File: config.mk
export PLATFORM = asap7
export DESIGN_NAME = regfile_wb_arbiter
export DESIGN_NICKNAME = d
export VERILOG_FILES = /design/src/rtl/regfile_wb_arbiter.sv
export SDC_FILE = /design/constraint.sdc
export NUM_CORES = 1
export LEC_CHECK = 0
export ABC_AREA = 1
export ABC_CLOCK_PERIOD_IN_PS = 400
export BUFFER_PORTS_ARGS = -buffer_cell BUFx2_ASAP7_75t_R
export CAP_MARGIN = 10
export CELL_PAD_IN_SITES_DETAIL_PLACEMENT = 0
export CELL_PAD_IN_SITES_GLOBAL_PLACEMENT = 2
export CORE_MARGIN = 1
export CORE_UTILIZATION = 33
export CORNER = BC
export DETAILED_ROUTE_END_ITERATION = 8
export GPL_TIMING_DRIVEN = 0
export PLACE_DENSITY_LB_ADDON = 0.1
export SYNTH_ARGS = -nofsm -noshare
export SYNTH_HDL_FRONTEND = slang
export SYNTH_SLANG_ARGS = --single-unit
File: constraint.sdc
# times in ps, capacitances in fF
create_clock -name i_clk -period 400 [get_ports i_clk]
set_clock_uncertainty 20 [all_clocks]
set_input_delay 100 -clock i_clk [delete_from_list [all_inputs] [get_ports i_clk]]
set_output_delay 100 -clock i_clk [all_outputs]
set_load 0.5 [all_outputs]
File: src/rtl/regfile_wb_arbiter.sv
// Write-back arbiter for the register file's single write port, with a
// per-register busy scoreboard. ALU and MEM producers are served round-robin.
module regfile_wb_arbiter #(
    parameter int DATA_W   = 64,
    parameter int ADDR_W   = 5,
    parameter int NUM_REGS = 32
) (
    input  logic                i_clk,
    input  logic                i_rst,
    input  logic                i_alu_valid,
    output logic                o_alu_ready,
    input  logic [ADDR_W-1:0]   i_alu_addr,
    input  logic [DATA_W-1:0]   i_alu_data,
    input  logic                i_mem_valid,
    output logic                o_mem_ready,
    input  logic [ADDR_W-1:0]   i_mem_addr,
    input  logic [DATA_W-1:0]   i_mem_data,
    output logic                o_regWrite_en,
    output logic [ADDR_W-1:0]   o_write_addr,
    output logic [DATA_W-1:0]   o_write_reg_data,
    input  logic                i_issue_valid,
    input  logic [ADDR_W-1:0]   i_issue_addr,
    input  logic [ADDR_W-1:0]   i_read_1_addr,
    input  logic [ADDR_W-1:0]   i_read_2_addr,
    output logic                o_rd1_busy,
    output logic                o_rd2_busy,
    output logic [NUM_REGS-1:0] o_busy_bits
);

    typedef enum logic {SRC_ALU = 1'b0, SRC_MEM = 1'b1} src_e;

    typedef struct packed {
        logic [ADDR_W-1:0] addr;
        logic [DATA_W-1:0] data;
    } wb_req_t;

    src_e                r_last_grant;
    logic                r_we;
    wb_req_t             r_wb;
    logic [NUM_REGS-1:0] r_busy;

    logic                w_grant_alu;
    logic                w_grant_mem;
    logic                w_hs;
    wb_req_t             w_sel;
    logic [NUM_REGS-1:0] w_busy_nxt;

    // ALU wins a contended cycle only if MEM was served last.
    assign w_grant_alu = !i_rst && i_alu_valid && (!i_mem_valid || r_last_grant == SRC_MEM);
    assign w_grant_mem = !i_rst && i_mem_valid && !w_grant_alu;
    assign w_hs        = w_grant_alu || w_grant_mem;
    assign w_sel       = w_grant_alu ? wb_req_t'{i_alu_addr, i_alu_data}
                                     : wb_req_t'{i_mem_addr, i_mem_data};

    assign o_alu_ready = w_grant_alu;
    assign o_mem_ready = w_grant_mem;

    // Issue-set has priority over commit-clear on the same register; reg 0 never busy.
    assign w_busy_nxt[0] = 1'b0;
    for (genvar g = 1; g < NUM_REGS; g++) begin : g_busy
        logic w_set;
        logic w_clr;
        assign w_set         = i_issue_valid && (i_issue_addr == ADDR_W'(g));
        assign w_clr         = r_we && (r_wb.addr == ADDR_W'(g));
        assign w_busy_nxt[g] = w_set || (r_busy[g] && !w_clr);
    end

    always_ff @(posedge i_clk) begin
        if (i_rst) begin
            r_last_grant <= SRC_MEM;
            r_we         <= 1'b0;
            r_wb         <= '0;
            r_busy       <= '0;
        end else begin
            r_busy <= w_busy_nxt;
            r_we   <= w_hs && (w_sel.addr != '0);
            if (w_hs) begin
                r_last_grant <= w_grant_alu ? SRC_ALU : SRC_MEM;
            end
            // Writes to register 0 are swallowed; the output bus keeps its last value.
            if (w_hs && (w_sel.addr != '0)) begin
                r_wb <= w_sel;
            end
        end
    end

    assign o_regWrite_en    = r_we;
    assign o_write_addr     = r_wb.addr;
    assign o_write_reg_data = r_wb.data;
    assign o_busy_bits      = r_busy;
    assign o_rd1_busy       = r_busy[i_read_1_addr];
    assign o_rd2_busy       = r_busy[i_read_2_addr];

endmodule

==> metrics.cfg, run 1 <==
[status]
status=finished, final reports clean

[grt]
grt_start_max_net_pins=19
first_global_vias=8144
grt_first_pass_wirelength_mm=4.30
grt_use_total=0.0942
gr-total-overflow=0

[hold_path]
min_path_cells=2
hold_class=reg2reg
holdPathEnd=o_busy_bits[25]$_SDFF_PP0_
min_from=o_busy_bits[25]$_SDFF_PP0_

[timing]
rsz0062_at_grt=no
max_slew_margin=0.818
whs_ps=26.5
fmax_mhz=2710
setup_viol=0
layout_setup_ws_ps=31.4
tns_ps=0
worstMarginPinSlew_ps=58.2
hold_violations=0
fin_crit_ps=369
fin_crit_sh=0.921
maxSlewViolCount=0

[worst_setup_path]
reg2reg_slack_ps=139
crit_path_frequent_cell=BUFx2
cp.required_ps=280
crit_path_end_kind=primary output
path_delay_family=buffers and inverters
slowest_stage=BUFx2
r2r_cells=10
r2r_end=o_write_addr[4]$_SDFFE_PP0P_
startpoint_type=primary input
cp_max_fo=10
crit_chain=BUFx2 -> INVx1 -> BUFx2 -> AO21x1 -> AOI21x1 -> OAI21x1 -> AOI21x1 -> OAI21x1 -> NAND2x1 -> BUFx2
worstSetupPathType=in2out
slowest_delay_ps=28
path_depth=10
crit_buf_inv=4
r2r-start=r_last_grant$_SDFFE_PP1P_
critPathArrivalTime_ps=249

[yosys]
netlist_area_um2=97.4
ys_seq_elements=102
synth_top_area_frac=0.305
async_reset_ff_frac=0
ys.flop_type=DFFHQNx1
synth_cells=877
seq_area_frac_synth=0.305
syn-num-nets=1035
yosys-top-cells-area=DFFHQNx1 31%, AO21x1 12%, OAI21x1 10%, AND2x2 7.3%, AOI21x1 7.1%
synthMostInstantiatedCell=AO21x1
synth_common_cells=130 x AO21x1, 127 x INVx1, 102 x DFFHQNx1
post-synth-top-area-cell=DFFHQNx1
yosysWarnings=1
syn_area_per_cell_um2=0.111
synth.lib_cells_used.distinct=22

[detailed_routing]
wl_per_cell_um=2.25
vias=8227
ant_nets=0
drt_iter0_markers=123
drcViolationCount=0
wirelength_mm=2.87
viasPerCell=6.45
dr.pass1.iters=4

[pwr]
p_seq_frac=0.410
p_sw_mw=0.324
p_comb_frac=0.291
p_int_mw=0.730
pwr-share-clk=0.299
p_per_area_nw_per_um2=8590
swShare=0.308
p_leak_nw=72.6
irDropWorstVdd_uv=2310

[floorplanning]
die_h_um=19.2
io_pins=264
core-area_um2=291
rows=63
die_w_um=19.2
die_area_um2=368
start_util=0.334

[cells_and_area]
diodes=0
fill_cells=1747
syn2layout_area_growth_pct=26.0
regArea_um2=29.7
final_layout_size_suffix_gt1_frac=0.382
multi_input_area_um2=56.5
final_nets=1303

[clock_tree]
clock-root-buffer=BUFx4
cts-resized-gates=0
clk_pin_slew_ps=24
clk_latency_ps=51
post-cts-setup-buffers=0
cts_hold_buf=0
cts_buffer_depth=2
cts_made_buffers=9
h-tree-depth=3
cts_sinks=102
cts_tree=built

[placement]
gp_congestion=0.564
dp_hpwl_mm=2.34
portBuffers=257
dp_slack_ps=32.3

[job]
max-cap-violations=0

[final cells by class]
cell class | count | area share
buffer | 69 | 0.0449
clock buffer | 12 | 0.0182
clock inverter | 4 | 0.00535
inverter | 128 | 0.0458
multi-input combinational | 577 | 0.460
sequential | 102 | 0.242
tap | 126 | 0.0299
tie | 1 | 0.000357
timing repair buffer | 257 | 0.153
[stage by stage]
step | power (mW) | instance area (um2) | utilization | std cells
4_1_cts | 1.06 | 123 | 0.421 | 1276
6_report | 1.05 | 123 | 0.421 | 1276
3_3_place_gp | 0.757 | 120 | 0.411 | 1260
2_1_floorplan | 0.663 | 97.4 | - | 877
3_5_place_dp | 0.757 | 120 | 0.411 | 1260
5_1_grt | 1.09 | 123 | 0.421 | 1276
[cells by family after synthesis]
| family | Yosys count | synth area share |
|---|---|---|
| DFF | 102 | 0.305 |
| and+or+nand+nor | 289 | 0.275 |
| buffers and inverters | 197 | 0.114 |
| AOI/OAI and AO/OA | 288 | 0.305 |
| other | 1 | 0.000449 |
[worst max-delay path by stage]
stage,from,endpoint,slack [ps]
6_report,i_read_1_addr[0],o_rd1_busy,31
3_5_place_dp,i_read_2_addr[0],o_rd2_busy,32
5_1_grt,i_read_1_addr[0],o_rd1_busy,24
4_1_cts,i_read_1_addr[0],o_rd1_busy,32
2_1_floorplan,i_read_1_addr[1],o_rd1_busy,65
3_3_place_gp,i_read_1_addr[0],o_rd1_busy,32
[power groups by stage]
| stage | Sequential [mW] | Combinational (mW) | Clock [mW] |
|---|---|---|---|
| global route | 0.434 | 0.323 | 0.330 |
| floorplan | 0.444 | 0.219 | 0 |
| finish | 0.432 | 0.307 | 0.316 |
| CTS | 0.432 | 0.311 | 0.321 |
| global placement | 0.447 | 0.311 | 0 |
| detailed placement | 0.447 | 0.310 | 0 |
[placed cells by master (no fill, tap or decap), types with 3 or more instances in the layout]
cell      count
BUFx4        10
NAND2x1      20
INVx1       127
BUFx24        3
DFFHQNx1    102
AND3x1       72
BUFx5         4
OAI21x1      85
AND2x2       81
NOR2x1       76
BUFx2       314
AOI21x1      59
NAND3x1       6
OR5x1        31
BUFx4f        6
OA21x2       12
AO21x1      130
[state kept, by name (all words and copies together) (netlist names)]
name              count
o_regWrite_en         1
o_write_addr          5
o_write_reg_data     64
o_busy_bits          31
r_last_grant          1
[tightest hold or removal path: stages, from the launching register on]
cell and delay (ps):
DFFHQNx1 40, AO21x1 13, AOI21x1 6
[routing by layer]
metal  track usage  part of all wire  routed length [um]
M7               0                 0                   0
M6               0                 0                   0
M5          0.0390             0.068                 194
M4          0.0502              0.10                 297
M3           0.188              0.47                1350
M2           0.185              0.36                1030
No activity file was read; power rests on OpenSTA's default activity.
==> run 2: changes to the inputs <==
Settings changed: CELL_PAD_IN_SITES_DETAIL_PLACEMENT 0 to 1.
==> run 2 against run 1 <==
  * Sequential share of layout area is 0.11 points higher
  * Global-route usage up 0.26 points
  * Design area down 0.46%
  * Wire length rose by 2.5%
  * Via count grew 0.15%
  * Clock-buffer cell count grew 2
  * Final cell count did not move
  * Sequential cell count unchanged
  * Clock power down 11%
  * First-iteration DRC count decreased by 41%
  * Critical path depth did not move
  * Critical path type unchanged
  * Critical endpoint is now o_rd2_busy
  * Largest cell class unchanged
  * Highest routed layer unchanged
==> metrics.cfg, run 2 (same netlist as run 1, synthesis figures left out) <==
[cells_and_area]
final_nets=1303  ; unchanged
finish.instance_area_um2=122  ; was 123 um2
finalNonFillerCells=1276  ; unchanged
diodes=0  ; unchanged
largest_register_ffs=64  ; unchanged
fill_cells=2095  ; was 1,747
final_layout_size_suffix_gt1_frac=0.382  ; unchanged
final_common_cell=BUFx2  ; unchanged
syn2layout_area_growth_pct=25.4  ; was 26.0%
layout_common_cells=315 x BUFx2, 130 x AO21x1, 127 x INVx1, 102 x DFFHQNx1, 85 x OAI21x1  ; was 314 x BUFx2, 130 x AO21x1, 127 x INVx1, 102 x DFFHQNx1, 85 x OAI21x1

[timing]
rsz0062_at_grt=no  ; unchanged
hold_violations=0  ; unchanged
worstMarginPinSlew_ps=61.0  ; was 58.2 ps
fin_crit_sh=0.922  ; was 0.921
setup_viol=0  ; unchanged
max_slew_margin=0.809  ; was 0.818
tns_ps=0  ; unchanged
maxSlewViolCount=0  ; unchanged
layout_setup_ws_ps=31.2  ; was 31.4 ps
fin_crit_ps=369  ; about the same
fmax_mhz=2710  ; about the same

[grt]
grt_first_pass_wirelength_mm=4.43  ; was 4.30 mm
gr-total-overflow=0  ; unchanged
first_global_vias=8433  ; was 8,144
grt_use_total=0.0968  ; was 0.0942
grt_start_max_net_pins=17  ; was 19

[placement]
portBuffers=257  ; unchanged
dp_slack_ps=31.5  ; was 32.3 ps
gp_congestion=0.564  ; unchanged
place_inst=1260  ; unchanged
dp_hpwl_mm=2.41  ; was 2.34 mm
placed_area_um2=120  ; unchanged

[pwr]
swShare=0.304  ; was 0.308
p_per_area_nw_per_um2=8370  ; was 8590 nW/um2
pwr-share-clk=0.276  ; was 0.299
p_comb_frac=0.301  ; was 0.291
p_seq_frac=0.423  ; was 0.410
p_leak_nw=72.2  ; was 72.6 nW
irDropWorstVdd_uv=2630  ; was 2310 uV
p_int_mw=0.711  ; was 0.730 mW
p_sw_mw=0.310  ; was 0.324 mW
p_total_mw=1.02  ; was 1.05 mW

[floorplanning]
die_area_um2=368  ; unchanged
io_pins=264  ; unchanged
start_util=0.334  ; unchanged
die_w_um=19.2  ; unchanged
core-area_um2=291  ; unchanged
die_h_um=19.2  ; unchanged
rows=63  ; unchanged

[worst_setup_path]
cp_max_fo=10  ; unchanged
startpoint_type=primary input  ; unchanged
crit_start=i_read_2_addr[0]  ; was i_read_1_addr[0]
crit_path_end_kind=primary output  ; unchanged
r2r_cells=10  ; unchanged
worstSetupPathType=in2out  ; unchanged
reg2reg_slack_ps=138  ; was 139 ps
r2r_end=o_write_reg_data[28]$_SDFFE_PP0P_  ; was o_write_addr[4]$_SDFFE_PP0P_
crit_end=o_rd2_busy  ; was o_rd1_busy
cp.required_ps=280  ; about the same
critPathArrivalTime_ps=249  ; about the same
r2r-start=r_last_grant$_SDFFE_PP1P_  ; unchanged

[detailed_routing]
ant_nets=0  ; unchanged
wl_per_cell_um=2.31  ; was 2.25 um
drcViolationCount=0  ; unchanged
vias=8239  ; was 8,227
viasPerCell=6.46  ; was 6.45
drt_iter0_markers=73  ; was 123
dr.pass1.iters=4  ; unchanged
wirelength_mm=2.94  ; was 2.87 mm

[clock_tree]
cts_hold_buf=0  ; unchanged
cts_made_buffers=9  ; unchanged
clk_latency_ps=51  ; about the same
cts-resized-gates=0  ; unchanged
clk_pin_slew_ps=23  ; was 24 ps
cts_sinks=102  ; unchanged
post-cts-setup-buffers=0  ; unchanged
cts_buffer_depth=2  ; unchanged
h-tree-depth=3  ; unchanged
clock-root-buffer=BUFx4  ; unchanged
cts_tree=built  ; unchanged

[hold_path]
hold_class=reg2reg  ; unchanged

[status]
status=finished, final reports clean  ; unchanged

[job]
max-cap-violations=0  ; unchanged

[run 2: changes by cell type in the layout (fill, tap and decap cells not counted), sizes merged]
cell / change
CKINVDC: -1
BUF: +2
INV: -1
[run 2: per-layer routing]
metal | routed length [um] | global-route usage | vias to the layer above
M3 | 1400 | 0.199 | 408
M6 | 0 | 0 | 0
M2 | 1060 | 0.187 | 4229
M1 | - | - | 3432
M4 | 291 | 0.0506 | 170
M5 | 188 | 0.0364 | 0
M7 | 0 | 0 | -
[run 2: worst max-delay path, cell delays in order]
cell	delay, ps
BUFx2	17
INVx1	15
BUFx2	29
AO21x1	22
AOI21x1	11
OAI21x1	10
AOI21x1	11
OAI21x1	9
NAND2x1	9
BUFx2	13
[run 2: worst min path at each step]
stage / start / to / slack [ps] / cells past startpoint
2_1_floorplan: o_busy_bits[20]$_SDFF_PP0_ / o_busy_bits[20]$_SDFF_PP0_ / 24 / 2
3_3_place_gp: o_busy_bits[25]$_SDFF_PP0_ / o_busy_bits[25]$_SDFF_PP0_ / 25 / 2
3_5_place_dp: o_busy_bits[26]$_SDFF_PP0_ / o_busy_bits[26]$_SDFF_PP0_ / 26 / 2
4_1_cts: o_busy_bits[26]$_SDFF_PP0_ / o_busy_bits[26]$_SDFF_PP0_ / 26 / 2
5_1_grt: o_busy_bits[25]$_SDFF_PP0_ / o_busy_bits[25]$_SDFF_PP0_ / 28 / 2
6_report: o_busy_bits[26]$_SDFF_PP0_ / o_busy_bits[26]$_SDFF_PP0_ / 26 / 2
[run 2: area by class of cell]
| type | count | area, um2 | share of cell area |
|---|---|---|---|
| plain buffers | 69 | 5.51 | 0.0451 |
| clock buffers | 14 | 2.13 | 0.0174 |
| clock inverters | 2 | 0.190 | 0.00155 |
| inverters | 128 | 5.61 | 0.0460 |
| multi-input cells | 577 | 56.5 | 0.463 |
| flip-flops and latches | 102 | 29.7 | 0.244 |
| well taps | 126 | 3.67 | 0.0301 |
| tie cells | 1 | 0.0437 | 0.000358 |
| repair buffers | 257 | 18.7 | 0.153 |
[run 2: per-stage QoR]
stage	hold slack, ps	util
6_report	26.1	0.419
4_1_cts	26.4	0.419
2_1_floorplan	24.2	-
3_5_place_dp	26.0	0.411
3_3_place_gp	25.5	0.411
5_1_grt	28.4	0.419
[run 2: power groups by stage]
| stage | clock network [mW] | registers [mW] | logic [mW] |
|---|---|---|---|
| after CTS | 0.286 | 0.432 | 0.312 |
| after global routing | 0.298 | 0.434 | 0.324 |
| final | 0.282 | 0.432 | 0.308 |
| after floorplan | 0 | 0.444 | 0.219 |
| after detailed placement | 0 | 0.447 | 0.311 |
| after global placement | 0 | 0.447 | 0.311 |
==> run 3: changes to the inputs <==
--- a/config.mk
+++ b/config.mk
@@ -13,3 +13,3 @@
 export CELL_PAD_IN_SITES_GLOBAL_PLACEMENT = 2
-export CORE_MARGIN = 1
+export CORE_MARGIN = 1.2
 export CORE_UTILIZATION = 33
@@ -19,2 +19,3 @@
 export PLACE_DENSITY_LB_ADDON = 0.1
+export RECOVER_POWER = 50
 export SYNTH_ARGS = -nofsm -noshare
==> constraint.sdc (replaced) <==
# times in ps, capacitances in fF
create_clock -name i_clk -period 400 [get_ports i_clk]
set_clock_uncertainty 20 [all_clocks]
set_input_delay 60 -clock i_clk [delete_from_list [all_inputs] [get_ports i_clk]]
set_output_delay 60 -clock i_clk [all_outputs]
set_load 0.5 [all_outputs]
==> run 3 against run 2 <==
  * Via count increased by 0.16%
  * Maximum frequency increased by 19%
  * Wire length increased by 1.4%
  * Largest power group unchanged
  * Critical path type is now reg2out
  * Sequential share of layout area fell by 0.16 points
  * Critical endpoint is now o_mem_ready
  * Worst hold slack worse by 13 ps
  * Register-to-register slack worse by 14 ps
  * Final cell count is essentially flat
  * Core utilization increased by 0.27 points
  * Clock-buffer cell count increased by 2
==> metrics.cfg, run 3 (same netlist as run 1, synthesis figures left out) <==
[floorplanning]
die_area_um2=383  ; was 368 um2
die_h_um=19.6  ; was 19.2 um
core-area_um2=291  ; unchanged
die_w_um=19.6  ; was 19.2 um
rows=63  ; unchanged
start_util=0.334  ; unchanged
io_pins=264  ; unchanged

[placement]
portBuffers=257  ; unchanged
dp_hpwl_mm=2.45  ; was 2.41 mm
gp_congestion=0.557  ; was 0.564

[cells_and_area]
layout_common_cells=316 x BUFx2, 130 x AO21x1, 127 x INVx1, 102 x DFFHQNx1, 85 x OAI21x1  ; was 315 x BUFx2, 130 x AO21x1, 127 x INVx1, 102 x DFFHQNx1, 85 x OAI21x1
syn2layout_area_growth_pct=26.2  ; was 25.4%
diodes=0  ; unchanged
final_nets=1304  ; was 1,303
final_layout_size_suffix_gt1_frac=0.381  ; was 0.382
final_util=0.422  ; was 0.419
final_common_cell=BUFx2  ; unchanged
largest_register_ffs=64  ; unchanged

[detailed_routing]
wirelength_mm=2.98  ; was 2.94 mm
drcViolationCount=0  ; unchanged
ant_nets=0  ; unchanged
wl_per_cell_um=2.34  ; was 2.31 um
m2_length_mm=1.07  ; was 1.06 mm
dr.pass1.iters=4  ; unchanged
route.m3.wl_mm=1.37  ; was 1.40 mm
drt_iter0_markers=164  ; was 73
viasPerCell=6.46  ; about the same
wl_m4_um=320  ; was 291 um
vias=8252  ; was 8,239

[worst_setup_path]
slowest_stage=DFFHQNx1  ; was BUFx2
startpoint_type=register  ; was primary input
crit_path_end_kind=primary output  ; unchanged
worstSetupPathType=reg2out  ; was in2out
critPathArrivalTime_ps=229  ; was 249 ps
slowest_delay_ps=47  ; was 29 ps
cp.required_ps=320  ; was 280 ps
crit_path_frequent_cell=BUFx2  ; unchanged
cp_max_fo=10  ; unchanged
crit_chain=NAND2x2 -> NAND2x1 -> BUFx2 -> INVx1 -> NOR2x1 -> BUFx2  ; was BUFx2 -> INVx1 -> BUFx2 -> AO21x1 -> AOI21x1 -> OAI21x1 -> AOI21x1 -> OAI21x1 -> NAND2x1 -> BUFx2

[job]
max-cap-violations=0  ; unchanged

[timing]
worstMarginPinSlew_ps=58.5  ; was 61.0 ps
fin_crit_sh=0.772  ; was 0.922
setup_viol=0  ; unchanged
fmax_mhz=3240  ; was 2710 MHz
fin_crit_ps=309  ; was 369 ps
hold_violations=0  ; unchanged
rsz0062_at_grt=no  ; unchanged
maxSlewViolCount=0  ; unchanged
max_slew_margin=0.817  ; was 0.809
tns_ps=0  ; unchanged

[grt]
first_global_vias=8409  ; was 8,433
grt_first_pass_wirelength_mm=4.48  ; was 4.43 mm
gr-total-overflow=0  ; unchanged
grt_start_max_net_pins=17  ; unchanged
grt_use_total=0.0930  ; was 0.0968

[clock_tree]
cts_made_buffers=9  ; unchanged
cts_buffer_depth=2  ; unchanged
cts-resized-gates=0  ; unchanged
cts_hold_buf=1  ; was 0
clk_pin_slew_ps=23  ; about the same
clk_latency_ps=50  ; was 51 ps
cts_tree=built  ; unchanged
post-cts-setup-buffers=0  ; unchanged
cts_sinks=102  ; unchanged
clock-root-buffer=BUFx4  ; unchanged
h-tree-depth=3  ; unchanged

[pwr]
irDropWorstVdd_uv=2000  ; was 2630 uV
p_leak_nw=73.0  ; was 72.2 nW
p_per_area_nw_per_um2=8880  ; was 8370 nW/um2

[hold_path]
hold_class=in2reg  ; was reg2reg

[status]
status=finished, final reports clean  ; unchanged

[run 3: cell count changes in the layout (fill, tap and decap cells not counted), sizes merged]
cell  change
INV       -2
BUF       +3
[run 3: worst max-delay path, delay by kind of cell (launching register included)]
family,cells,cell delay (ps)
buffers and inverters,3,66
and+or+nand+nor,3,61
DFF,1,47
[run 3: metal layers]
layer / track usage / share of wire
M4: 0.0526 / 0.11
M2: 0.180 / 0.36
M7: 0 / 0
M5: 0.0440 / 0.077
M3: 0.181 / 0.46
M6: 0 / 0
[run 3: worst paths after layout]
| path | slack, ps | cells after the start | startpoint | to |
|---|---|---|---|---|
| max | 91 | 6 | r_last_grant$_SDFFE_PP1P_ | o_mem_ready |
| min | 13 | 3 | i_rst | o_busy_bits[31]$_SDFF_PP0_ |
| max reg2reg | 124 | 10 | r_last_grant$_SDFFE_PP1P_ | o_write_addr[0]$_SDFFE_PP0P_ |
| min reg2reg | 26 | 2 | o_busy_bits[25]$_SDFF_PP0_ | o_busy_bits[25]$_SDFF_PP0_ |
[run 3: power breakdown]
part | switching [mW] | internal [mW]
Sequential | 0.0162 | 0.416
Combinational | 0.157 | 0.151
Clock | 0.139 | 0.212
Total | 0.312 | 0.779
[run 3: per-stage QoR]
step	hold WS (ps)	instance area (um2)	worst slack (ps)	instances	power (mW)
after floorplan	24.2	97.4	131	877	0.663
after global placement	25.6	120	99.4	1260	0.758
after detailed placement	25.7	120	98.6	1260	0.758
after CTS	11.3	123	98.5	1277	1.10
after global routing	12.0	123	77.6	1277	1.13
final	13.5	123	91.1	1277	1.09
[run 3: final cells by class]
class,instances,area [um2]
buffer,69,5.51
clock buffer,16,3.09
fill,2072,168
inverter,128,5.61
multi-input combinational,577,56.4
sequential,102,29.7
tap,126,3.67
tie,1,0.0437
timing repair buffer,258,18.8
